### src/rtl/c_b_pkg.sv
// c_b_pkg: shared definitions for the c-to-b link transmit side.
//   C_B_W        forward word width (135)
//   *_BIT/*_LSB  field offsets inside the forward word
//   c_b_word_t   packed view of the forward word
//   credit_t     credit counter / depth type
//   c_b_state_t  link FSM state
package c_b_pkg;

    localparam int C_B_W    = 135;
    localparam int DATA_W   = 128;
    localparam int SEQ_FW   = 4;
    localparam int NB_W     = 2;
    localparam int CREDIT_W = 6;

    localparam int LAST_BIT = 134;
    localparam int NB_LSB   = 132;
    localparam int SEQ_LSB  = 128;
    localparam int DATA_LSB = 0;

    typedef struct packed {
        logic              last;
        logic [NB_W-1:0]   nbeats;   // beats in word minus one
        logic [SEQ_FW-1:0] seq;
        logic [DATA_W-1:0] data;
    } c_b_word_t;

    typedef logic [CREDIT_W-1:0] credit_t;

    typedef enum logic [0:0] {
        INIT = 1'b0,
        RUN  = 1'b1
    } c_b_state_t;

endpackage

### src/rtl/c_b_credit_ctr.sv
// c_b_credit_ctr: credit counter for the c-to-b link.
//   clk, rst_n  clock / async active-low reset
//   load        latch load_val as both the credit count and the ceiling
//   load_val    advertised credit depth from b
//   ret         one credit returned this cycle
//   send        one credit consumed this cycle
//   credits     current credit count
//   err_ovf     sticky: a credit came back while already at the ceiling
module c_b_credit_ctr
    import c_b_pkg::*;
(
    input  logic    clk,
    input  logic    rst_n,
    input  logic    load,
    input  credit_t load_val,
    input  logic    ret,
    input  logic    send,
    output credit_t credits,
    output logic    err_ovf
);

    credit_t cmax;

    always_ff @(posedge clk or negedge rst_n) begin
        if (!rst_n) begin
            credits <= '0;
            cmax    <= '0;
            err_ovf <= 1'b0;
        end else if (load) begin
            credits <= load_val;
            cmax    <= load_val;
        end else begin
            case ({ret, send})
                2'b10: begin
                    // A return at the ceiling means b handed back more
                    // than it granted; keep the count sane and flag it.
                    if (credits == cmax) err_ovf <= 1'b1;
                    else                 credits <= credits + credit_t'(1);
                end
                2'b01:   credits <= credits - credit_t'(1);
                default: ;  // idle, or return and send cancel out
            endcase
        end
    end

endmodule

### src/rtl/c_b_tx.sv
// c_b_tx: transmit end of the c-to-b link.
// Packs IN_W-bit upstream beats into BEATS-lane words, holds one finished
// word in an out register and sends it to b when a credit is available.
//   clk, rst_n  clock / async active-low reset
//   in_data/in_valid/in_last/in_ready  upstream beat handshake
//   c_b_0       forward word {last, nbeats-1, seq, data}
//   c_b_1       forward word valid (send strobe)
//   b_c_0       credit return, one per high cycle
//   b_c_1       credit depth advertised by b; nonzero starts the link
//   credits     current credit count
//   err_ovf     sticky credit-overflow error
module c_b_tx
    import c_b_pkg::*;
#(
    parameter int IN_W  = 32,
    parameter int BEATS = 4,
    parameter int SEQ_W = 4
) (
    input  logic             clk,
    input  logic             rst_n,
    input  logic [IN_W-1:0]  in_data,
    input  logic             in_valid,
    input  logic             in_last,
    output logic             in_ready,
    output logic [C_B_W-1:0] c_b_0,
    output logic             c_b_1,
    input  logic             b_c_0,
    input  logic [5:0]       b_c_1,
    output logic [5:0]       credits,
    output logic             err_ovf
);

    if (IN_W*BEATS + SEQ_W + 3 != C_B_W) begin : g_bad_width
        $error("c_b_tx: IN_W*BEATS + SEQ_W + 3 must equal 135");
    end
    if (IN_W*BEATS != DATA_W || SEQ_W != SEQ_FW) begin : g_bad_fields
        $error("c_b_tx: field widths disagree with c_b_pkg");
    end

    c_b_state_t                  state;
    logic [NB_W-1:0]             beat_idx;
    logic [BEATS-1:0][IN_W-1:0]  pack_q;
    logic [BEATS-1:0][IN_W-1:0]  word_data;
    logic                        out_valid;
    logic                        out_last;
    logic [NB_W-1:0]             out_nb;
    logic [BEATS-1:0][IN_W-1:0]  out_data;
    logic [SEQ_W-1:0]            seq;
    c_b_word_t                   out_word;

    logic run, send, completes, accept, load;

    assign run       = (state == RUN);
    assign load      = (state == INIT) && (b_c_1 != '0);
    assign send      = out_valid && (credits != '0) && run;
    assign completes = in_last || (beat_idx == NB_W'(BEATS-1));
    // A completing beat needs the out register free by the same edge.
    assign in_ready  = run && !(completes && out_valid && !send);
    assign accept    = in_valid && in_ready;

    assign c_b_1 = send;

    // Seq is stamped from the live counter, so a word stalled on credits
    // always shows the number it will actually be sent with.
    always_comb begin
        out_word        = '0;
        out_word.last   = out_last;
        out_word.nbeats = out_nb;
        out_word.seq    = seq;
        out_word.data   = out_data;
    end
    assign c_b_0 = out_valid ? out_word : '0;

    // Lanes past beat_idx are already zero because pack_q is cleared on
    // every completion, so a short word needs no extra masking.
    always_comb begin
        word_data           = pack_q;
        word_data[beat_idx] = in_data;
    end

    always_ff @(posedge clk or negedge rst_n) begin
        if (!rst_n) state <= INIT;
        else if (load) state <= RUN;
    end

    always_ff @(posedge clk or negedge rst_n) begin
        if (!rst_n) begin
            beat_idx  <= '0;
            pack_q    <= '0;
            out_valid <= 1'b0;
            out_last  <= 1'b0;
            out_nb    <= '0;
            out_data  <= '0;
            seq       <= '0;
        end else begin
            if (send) seq <= seq + SEQ_W'(1);

            if (accept && completes) begin
                out_valid <= 1'b1;
                out_last  <= in_last;
                out_nb    <= beat_idx;
                out_data  <= word_data;
                pack_q    <= '0;
                beat_idx  <= '0;
            end else begin
                if (send) out_valid <= 1'b0;
                if (accept) begin
                    pack_q[beat_idx] <= in_data;
                    beat_idx         <= beat_idx + NB_W'(1);
                end
            end
        end
    end

    c_b_credit_ctr u_credit (
        .clk      (clk),
        .rst_n    (rst_n),
        .load     (load),
        .load_val (b_c_1),
        .ret      (b_c_0 && run),
        .send     (send),
        .credits  (credits),
        .err_ovf  (err_ovf)
    );

endmodule

### config.mk
export PLATFORM = ihp-sg13g2
export DESIGN_NAME = c_b_tx
export DESIGN_NICKNAME = d
export VERILOG_FILES = /design/src/rtl/c_b_pkg.sv /design/src/rtl/c_b_credit_ctr.sv /design/src/rtl/c_b_tx.sv
export SDC_FILE = /design/constraint.sdc
export NUM_CORES = 1
export LEC_CHECK = 0
export CAP_MARGIN = 20
export CORE_ASPECT_RATIO = 1.75
export CORE_MARGIN = 17
export CORE_UTILIZATION = 55
export DETAILED_ROUTE_END_ITERATION = 10
export DONT_BUFFER_PORTS = 1
export PLACE_DENSITY_LB_ADDON = 0.12
export SLEW_MARGIN = 5
export SYNTH_ARGS = -nofsm -noshare
export SYNTH_HDL_FRONTEND = slang
export SYNTH_SLANG_ARGS = --single-unit
export TNS_END_PERCENT = 1
### constraint.sdc
create_clock -name clk -period 2.55 [get_ports clk]
set_input_delay 0.51 -clock clk [delete_from_list [all_inputs] [get_ports clk]]
set_output_delay 0.51 -clock clk [all_outputs]
set_load 0.01 [all_outputs]
==> results.md, run 1 <==
- Port Buffer Count: 0
- Most common cell after layout, fill and taps aside: dfrbpq_1
- Drt first-iter violations: 574
- Non-Filler Instances: 1436
- Final wirelength: between 40000 and 50000 um
- Worst r2r dst: out_data[28]
- Register area share after synthesis: 55.3%
- Drt pass-1 iters: 4
- Leakage power total: 1.29 uW
- Clk slew on worst S/H paths: 0.03 ns
- Chip Height: roughly 310 um
- Reg2Reg Setup Slack: 0.43 ns
- CP arrival: 2.30 ns
- Minimum clock period after layout: 2.12 ns
- Cells after DPL: 1387
- Avg Synthesized Cell Area: 18.2 um2
- Flops & latches, synth: 280
- Leading area contributor after synthesis: dfrbpq_1
- Post-synth top area share: 55.3%
- Final Hold Vio Count: 0
- Largest net degree at the start of global routing: 281
- Hold depth: 1
- Max-slew violation count: 0
- Outcome: finished clean
- DRC viols: 0
- Synth Cell Area: 24800 um2
- FP Rows: 73
- Vias after detailed routing: 9464
- Clk sink count: 280
- Post-synth net total: roughly 1400
- Area grow syn2layout: 5.08%
- WHS: 0.269 ns
- Die area: 61300 um2
- Top delay family on crit path: simple AND/OR/NAND/NOR gates
- HP Class: flip-flop to flip-flop
- Cts hold-fix bufs: 0
- Unrepaired setup endpoints after global routing: no
- Worst Path Buf+Inv: 4
- CTS tree: built
- CP Class: flip-flop to flip-flop
- Max-fanout violation count: 0
- CTS Buf Count: 44
- Initial Utilization: 56.2%
- Initial antenna violation count: 0
- Pwr Density: 463 nW/um2
- Die Wd: 195 um
- Final HPWL DP: 34400 um
- Post-CTS setup buffers: 0
- Overall Global Routing Usage: 9.97%
- Crit share post-route: a little over 80%
- Tap cells: 0
- Largest fanout on the critical path: 8
- Worst slew pin tran: 0.654 ns
- Resized cells post-CTS: 0
- CP max stage cell: nor4_2
- Most frequent CP cell: buf_1
- Yosys warns: 1
- Design Power: 12100 uW
- Clk buf depth: 3
- Core area: 44100 um2
- FF-to-FF path depth: 9
- Worst r2r src: u_credit.credits[2]
- Htree depth: 3
- Mapped Cells: ~1400
- Vias in the first global route: 9743
- First-pass GRT wire length: a little over 70000 um
- WL/cell: 32.1 um
- Required @ worst endpoint: ~2.7 ns
- Final #Nets: 1476
- Element type at the critical path start: flip-flop
- IO Count: between 150 and 200
- Synth area leaders: dfrbpq_1 (55%), o21ai_1 (7.6%), and2_1 (7.4%)
- Worst IR drop on VDD: between 9 and 10 mV
- Slew margin rel.: 73.9%
- Synth cell types: 30
- Gpl congestion: about 0.52
- Diodes inserted: 0
- Layout Skew: 0.0103 ns
- Worst skew pair latency: about 0.31 ns
- Worst hold start: pack_q[107]
- WHS Endpoint: pack_q[107]
- Worst path max stage delay: 0.35 ns
- Share of cells above drive strength 1: 8.57%
- Clk root buf: buf_8
- CP endpoint kind: flip-flop
- Final setup viols: 0
- Maxcap violations: 0
- Commonest non-fill, non-tap cells in the layout: dfrbpq_1 (280), o21ai_1 (207), and2_1 (202)
- Detail Route Antenna Nets: 0
- Fmax: 473 MHz
- CP Cell Sequence: nor4_2 -> nand4_1 -> and3_2 -> buf_1 -> nand2_2 -> buf_1 -> buf_1 -> buf_1 -> mux2_1
- TNS Setup: 0 ns
- Total gr overflow: 0
- Via/cell ratio: 6.59
how the worst max path moves through the flow:
| stage | from | to | slack, ns | cells after the start |
|---|---|---|---|---|
| 2_1_floorplan | in_last | pack_q[74] | 1.07 | 10 |
| 3_3_place_gp | u_credit.credits[3] | pack_q[79] | 0.52 | 8 |
| 3_5_place_dp | u_credit.credits[3] | pack_q[80] | 0.45 | 8 |
| 4_1_cts | out_valid | c_b_0[19] | 0.40 | 5 |
| 5_1_grt | u_credit.credits[2] | out_data[46] | 0.23 | 11 |
| 6_report | u_credit.credits[2] | out_data[28] | 0.43 | 9 |
layout make-up:
class                   instances  area, um2
clock buffers                  49       2030
repair buffers                138       1060
flip-flops and latches        280      13700
multi-input cells             958       9200
fillers                      2251      18000
inverters                      11       59.9
Yosys cell counts:
master,n
o21ai_1,207
nand4_1,4
and4_1,1
nand3_1,6
buf_1,49
nand2b_1,3
mux2_1,64
buf_2,9
and3_2,1
nor2b_1,70
nor3_1,8
a21oi_1,105
nand2_1,181
inv_1,11
xor2_1,7
and2_1,202
buf_16,8
nor4_2,1
a221oi_1,1
nand2_2,62
buf_4,4
a21o_1,7
nor2_1,9
and3_1,4
nor4_1,4
dfrbpq_1,280
nand3b_1,3
xnor2_1,5
buf_8,41
a22oi_1,3
routing by layer:
layer	routed length, um	share of wire, %	GRT usage [%]	vias to the layer above
Metal3	20100	44	15.2	136
Metal1	-	-	-	4871
Metal2	25300	55	26.0	4457
Metal5	0	0	0	-
Metal4	703	1.5	0	0
registers in the layout, indices dropped and copies added (netlist names):
signal,flops
u_credit.cmax,6
out_valid,1
beat_idx,2
out_nb,2
seq,4
run,1
u_credit.err_ovf,1
out_data,128
u_credit.credits,6
pack_q,128
out_last,1
kinds of logic after synthesis:
logic type / Yosys count / share of synthesized area (%)
compound gates: 323 / 12.0
flops: 280 / 55.3
simple gates: 559 / 19.8
buf+inv: 122 / 7.60
xor+xnor: 12 / 0.702
mux: 64 / 4.68
through the flow:
step	area, um2	utilization [%]	setup slack (ns)
5_1_grt	26100	59.1	0.229
3_5_place_dp	24000	54.5	0.446
2_1_floorplan	24800	-	1.07
6_report	26100	59.1	0.435
4_1_cts	26100	59.1	0.405
3_3_place_gp	24000	54.5	0.515
power breakdown:
part           total (uW)  switching (uW)  internal, uW
combinational        1270             738           532
sequential           7000             274          6730
clock                3810            1280          2530
Power figures use the tool's default switching activity.
==> run 2, diff against run 1 <==
clock period = 2 ns   (was 2.55 ns; I/O delays follow)
==> run 2 against run 1 <==
Sequential share of layout area shrank 0.52 points. Wire length grew 0.93%. Cell area increased by 1.0%. Hold slack got worse by 0.090 ns. Setup slack lost 0.14 ns. Via count is 0.60% higher. Register-to-register slack worse by 0.11 ns. Sequential power grew 27%. Combinational power rose by 34%. Critical endpoint is now c_b_1.
==> results.md, run 2 (synthesis gave the netlist of run 1 again) <==
- Outcome: finished clean
- CTS Buf Count: 44
- Element type at the critical path start: flip-flop
- Fmax: 585 MHz
- FP Rows: 73
- Worst hold start: in_last
- Regs by FF count: out_data (128), pack_q (128)
- Final #Nets: 1492
- CP max stage cell: dfrbpq_1
- WHS Endpoint: beat_idx[1]
- Largest fanout on the critical path: 7
- Required @ worst endpoint: 1.60 ns
- Vias in the first global route: 9937
- Chip Height: approximately 310 um
- IO Count: 187
- Max-slew violation count: 0
- Most common cell after layout, fill and taps aside: dfrbpq_1
- FF-to-FF path depth: 8
- Clk buf depth: 3
- Minimum clock period after layout: 1.71 ns
- Final Hold Vio Count: 0
- Maxcap violations: 0
- Max-fanout violation count: 0
- Clock power frac: 31.5%
- Worst r2r dst: pack_q[86]
- Final wirelength: 46500 um
- Tap cells: 0
- Cts hold-fix bufs: 0
- Worst slew pin tran: 0.608 ns
- Drt pass-1 iters: 5
- Final HPWL DP: 34500 um
- CP endpoint kind: primary output
- Initial antenna violation count: 0
- Seq pwr share: about 57%
- Psw: 2950 uW
- Clk sink count: 280
- Crit share post-route: 85.4%
- Hold depth: 1
- Initial Utilization: 56.2%
- WL/cell: 32.0 um
- Die Wd: slightly below 200 um
- CP Class: flip-flop to primary output
- Clk root buf: buf_8
- Clk slew on worst S/H paths: 0.03 ns
- CTS tree: built
- Routed wl Metal3: 19800 um
- TNS Setup: 0 ns
- Htree depth: 3
- Largest net degree at the start of global routing: 281
- Area grow syn2layout: 6.14%
- Metal4 WL post-DR: 631 um
- Final setup viols: 0
- Pwr Density: 588 nW/um2
- Setup ws final: 0.291 ns
- Drt first-iter violations: around 500
- Leakage power total: between 1 and 1.5 uW
- Worst path max stage delay: approximately 0.26 ns
- Fillers: 2279
- Overall Global Routing Usage: 10.1%
- Vias after detailed routing: 9521
- Worst skew pair latency: 0.31 ns
- Die area: between 60000 and 70000 um2
- CP arrival: 1.31 ns
- Worst IR drop on VDD: about 7.4 mV
- Port Buffer Count: 0
- First-pass GRT wire length: 71800 um
- Metal2 wire length: 26100 um
- Diodes inserted: 0
- Gpl congestion: approximately 0.52
- Unrepaired setup endpoints after global routing: no
- Slew margin rel.: 75.8%
- Detail Route Antenna Nets: 0
- Total gr overflow: 0
- Top delay family on crit path: buffers and inverters
- Worst r2r src: u_credit.credits[3]
- Worst Path Buf+Inv: 2
- Final Core Density: roughly three fifths
- Via/cell ratio: 6.56
- Share of cells above drive strength 1: 10.5%
- Core area: 44100 um2
- HP Class: input pin to flip-flop
- Combinational share of power: between 10% and 20%
- Commonest non-fill, non-tap cells in the layout: dfrbpq_1 (279), o21ai_1 (207), and2_1 (202)
- Worst slack at placement: 0.284 ns
- Reg2Reg Setup Slack: 0.32 ns
- Post-CTS setup buffers: 0
- DRC viols: 0
- Switching portion of total power: 19.1%
- Layout Skew: 0.00752 ns
- CP Cell Sequence: nor4_2 -> buf_1 -> a21o_1 -> inv_1
- Internal: ~13000 uW
-- run 2: cell types whose count changed in the layout (fill, tap and decap cells not counted), sizes merged --
| cell | previous run | this run |
|---|---|---|
| buf | 187 | 203 |
-- run 2: power groups by stage --
stage	Sequential (uW)	Combinational, uW	Clock, uW
floorplan	8830	1510	0
global placement	8960	1680	0
detailed placement	8970	1710	0
CTS	8920	1720	4910
global route	8990	1900	5110
finish	8910	1700	4880
-- run 2: worst reg2reg max path: cells and delay by family (launching register included) --
kind | cells | stage delay (ns)
buffers and inverters | 2 | 0.47
AND/OR/NAND/NOR | 4 | 0.69
flip-flops | 1 | 0.26
AO/OA/AOI/OAI | 2 | 0.14
-- run 2: how the worst max path moves through the flow --
stage                              end  slack [ns]  cells after the start                start
final                            c_b_1        0.29                      4  u_credit.credits[3]
after global routing         c_b_0[47]        0.09                      6            out_valid
after CTS                    c_b_0[84]        0.09                      5            out_valid
after detailed placement  out_data[84]        0.28                     10              in_last
after global placement      pack_q[84]        0.36                      8  u_credit.credits[3]
after floorplan             pack_q[74]        0.56                     10  u_credit.credits[0]
-- run 2: metal layers --
layer / track usage (%) / part of all wire (%)
Metal2: 26.7 / 56
Metal3: 15.0 / 43
Metal5: 0 / 0
Metal4: 0.0363 / 1.4
-- run 2: through the flow --
| step | instance area [um2] | std cells | hold WS (ns) | total power, uW |
|---|---|---|---|---|
| after floorplan | 24800 | 1360 | 0.253 | 10300 |
| after global placement | 24300 | 1402 | 0.262 | 10600 |
| after detailed placement | 24300 | 1403 | 0.263 | 10700 |
| after CTS | 26300 | 1452 | 0.160 | 15500 |
| after global routing | 26300 | 1452 | 0.159 | 16000 |
| final | 26300 | 1452 | 0.179 | 15500 |
-- run 2: final cells by class --
type	instances	area, um2	share of cell area [%]
clock buffer	49	2030	7.70
inverter	11	59.9	0.227
multi-input combinational	958	9200	35.0
sequential	280	13700	52.1
timing repair buffer	154	1320	5.01
-- run 2: what timing repair did --
item                       in CTS  in global routing
setup endpoints to repair       0                 12
hold endpoints to repair        0                  0
gates resized for setup         0                  2
==> run 3, diff against run 2 <==
CORE_UTILIZATION = 40   (was 55)
TNS_END_PERCENT = unset   (was 1)
==> run 3 against run 2 <==
Hold slack improved by 0.044 ns. Critical endpoint is now u_credit.credits[2]. Critical path depth increased by 3. Wire length increased by 5.3%. First-iteration DRC count decreased by 24%.
==> results.md, run 3 (synthesis gave the netlist of run 1 again) <==
- Outcome: finished clean
- FP Rows: 86
- Grt Metal2 use: about a fifth
- CP endpoint kind: flip-flop
- Vias in the first global route: ~9800
- Gr busiest metal: Metal2
- Clk sink count: 280
- Post-route cell area: 26700 um2
- Final wirelength: 49000 um
- Final setup viols: 0
- Via/cell ratio: 6.42
- Hold depth: 1
- Max-fanout violation count: 0
- Final #Nets: roughly 1500
- Htree depth: 3
- Clk buf depth: 3
- First-pass GRT wire length: approximately 74000 um
- Worst Path Buf+Inv: 1
- CP Class: flip-flop to flip-flop
- Gpl congestion: between 0.5 and 0.6
- Core area: 61000 um2
- WL/cell: 33.6 um
- Layout Skew: 0.00368 ns
- WP depth: 7
- Pwr Density: 597 nW/um2
- Chip Height: 363 um
- Setup ws final: approximately 0.18 ns
- Placed inst area: 24500 um2
- Worst skew pair latency: 0.27 ns
- Design Power: 15900 uW
- TNS Setup: 0 ns
- Clk root buf: buf_16
- Port Buffer Count: 0
- Worst r2r dst: u_credit.credits[2]
- Diodes inserted: 0
- Fmax: 551 MHz
- Leakage power total: 2.32 uW
- CP Cell Sequence: nor4_2 -> buf_1 -> nor3_1 -> nor4_1 -> nand3_1 -> a22oi_1 -> nand3b_1
- Die area: 80800 um2
- Drt first-iter violations: 381
- Total gr overflow: 0
- GR Layer Usage Metal3: 12.8%
- Final Hold Vio Count: 0
- Non-Filler Instances: between 1000 and 1500
- Clk slew on worst S/H paths: 0.02 ns
- Worst IR drop on VDD: 6.83 mV
- Worst slew pin tran: 0.635 ns
- Setup crit start: u_credit.credits[3]
- Top delay family on crit path: simple AND/OR/NAND/NOR gates
- Resized cells post-CTS: 0
- Largest net degree at the start of global routing: roughly 280
- Share of cells above drive strength 1: between 10% and 20%
- CTS tree: built
- CTS Buf Count: between 40 and 50
- Required @ worst endpoint: around 2.1 ns
- Worst hold start: in_last
- Initial Utilization: 40.7%
- Post-CTS setup buffers: 0
- Detail Route Antenna Nets: 0
- Crit share post-route: 90.8%
- FF-to-FF path depth: 7
- Final HPWL DP: 36000 um
- Unrepaired setup endpoints after global routing: no
- Cells after DPL: 1406
- Tap cells: 0
- Die Wd: 222 um
- Drt pass-1 iters: 4
- HP Class: input pin to flip-flop
- Crit path capture: u_credit.credits[2]
- Overall Global Routing Usage: between 8 and 9%
- IO Count: 187
- Area grow syn2layout: 7.56%
- Worst r2r src: u_credit.credits[3]
- Initial antenna violation count: 0
- Most common cell after layout, fill and taps aside: dfrbpq_1
- Max-slew violation count: 0
- Vias after detailed routing: 9343
- Commonest non-fill, non-tap cells in the layout: dfrbpq_1 (279), o21ai_1 (207), and2_1 (202)
- Cts hold-fix bufs: 0
- CP max stage cell: nand3_1
- DRC viols: 0
- Worst slack at placement: 0.169 ns
- Slew margin rel.: 74.7%
- Maxcap violations: 0
- Metal4 Use GR: 0%
- Worst path max stage delay: 0.32 ns
- Reg2Reg Setup Slack: 0.18 ns
- CP arrival: 1.96 ns
- Minimum clock period after layout: approximately 1.8 ns
- Regs by FF count: out_data (128), pack_q (128)
- Largest fanout on the critical path: 7
- Element type at the critical path start: flip-flop
[run 3: final cells by class]
cell class                 instances  area [um2]
clock buffer                      49        2220
fill                            3600       34300
inverter                          11        59.9
multi-input combinational        958        9200
sequential                       280       13700
timing repair buffer             157        1480
[run 3: worst min-delay path by stage]
stage | endpoint | slack (ns)
after global placement | pack_q[109] | 0.26
final | beat_idx[1] | 0.22
after CTS | beat_idx[1] | 0.18
after floorplan | pack_q[100] | 0.25
after detailed placement | pack_q[119] | 0.26
after global routing | beat_idx[1] | 0.18
[run 3: stage by stage]
step	hold WS [ns]	utilization, %
after global placement	0.262	40.1
after CTS	0.181	43.7
after global routing	0.179	43.7
after floorplan	0.253	-
final	0.223	43.7
after detailed placement	0.263	40.1
[run 3: routing by layer]
metal | share of wire [%] | wire (um) | vias to the layer above
Metal1 | - | - | 4916
Metal5 | 0.0061 | 3 | -
Metal4 | 0.69 | 338 | 2
Metal3 | 45 | 22000 | 86
Metal2 | 54 | 26600 | 4339
[run 3: power breakdown]
group / total (uW) / internal [uW] / switching, uW
clock: 5290 / 3560 / 1730
combinational: 1740 / 740 / 995
sequential: 8900 / 8580 / 320
total: 15900 / 12900 / 3040
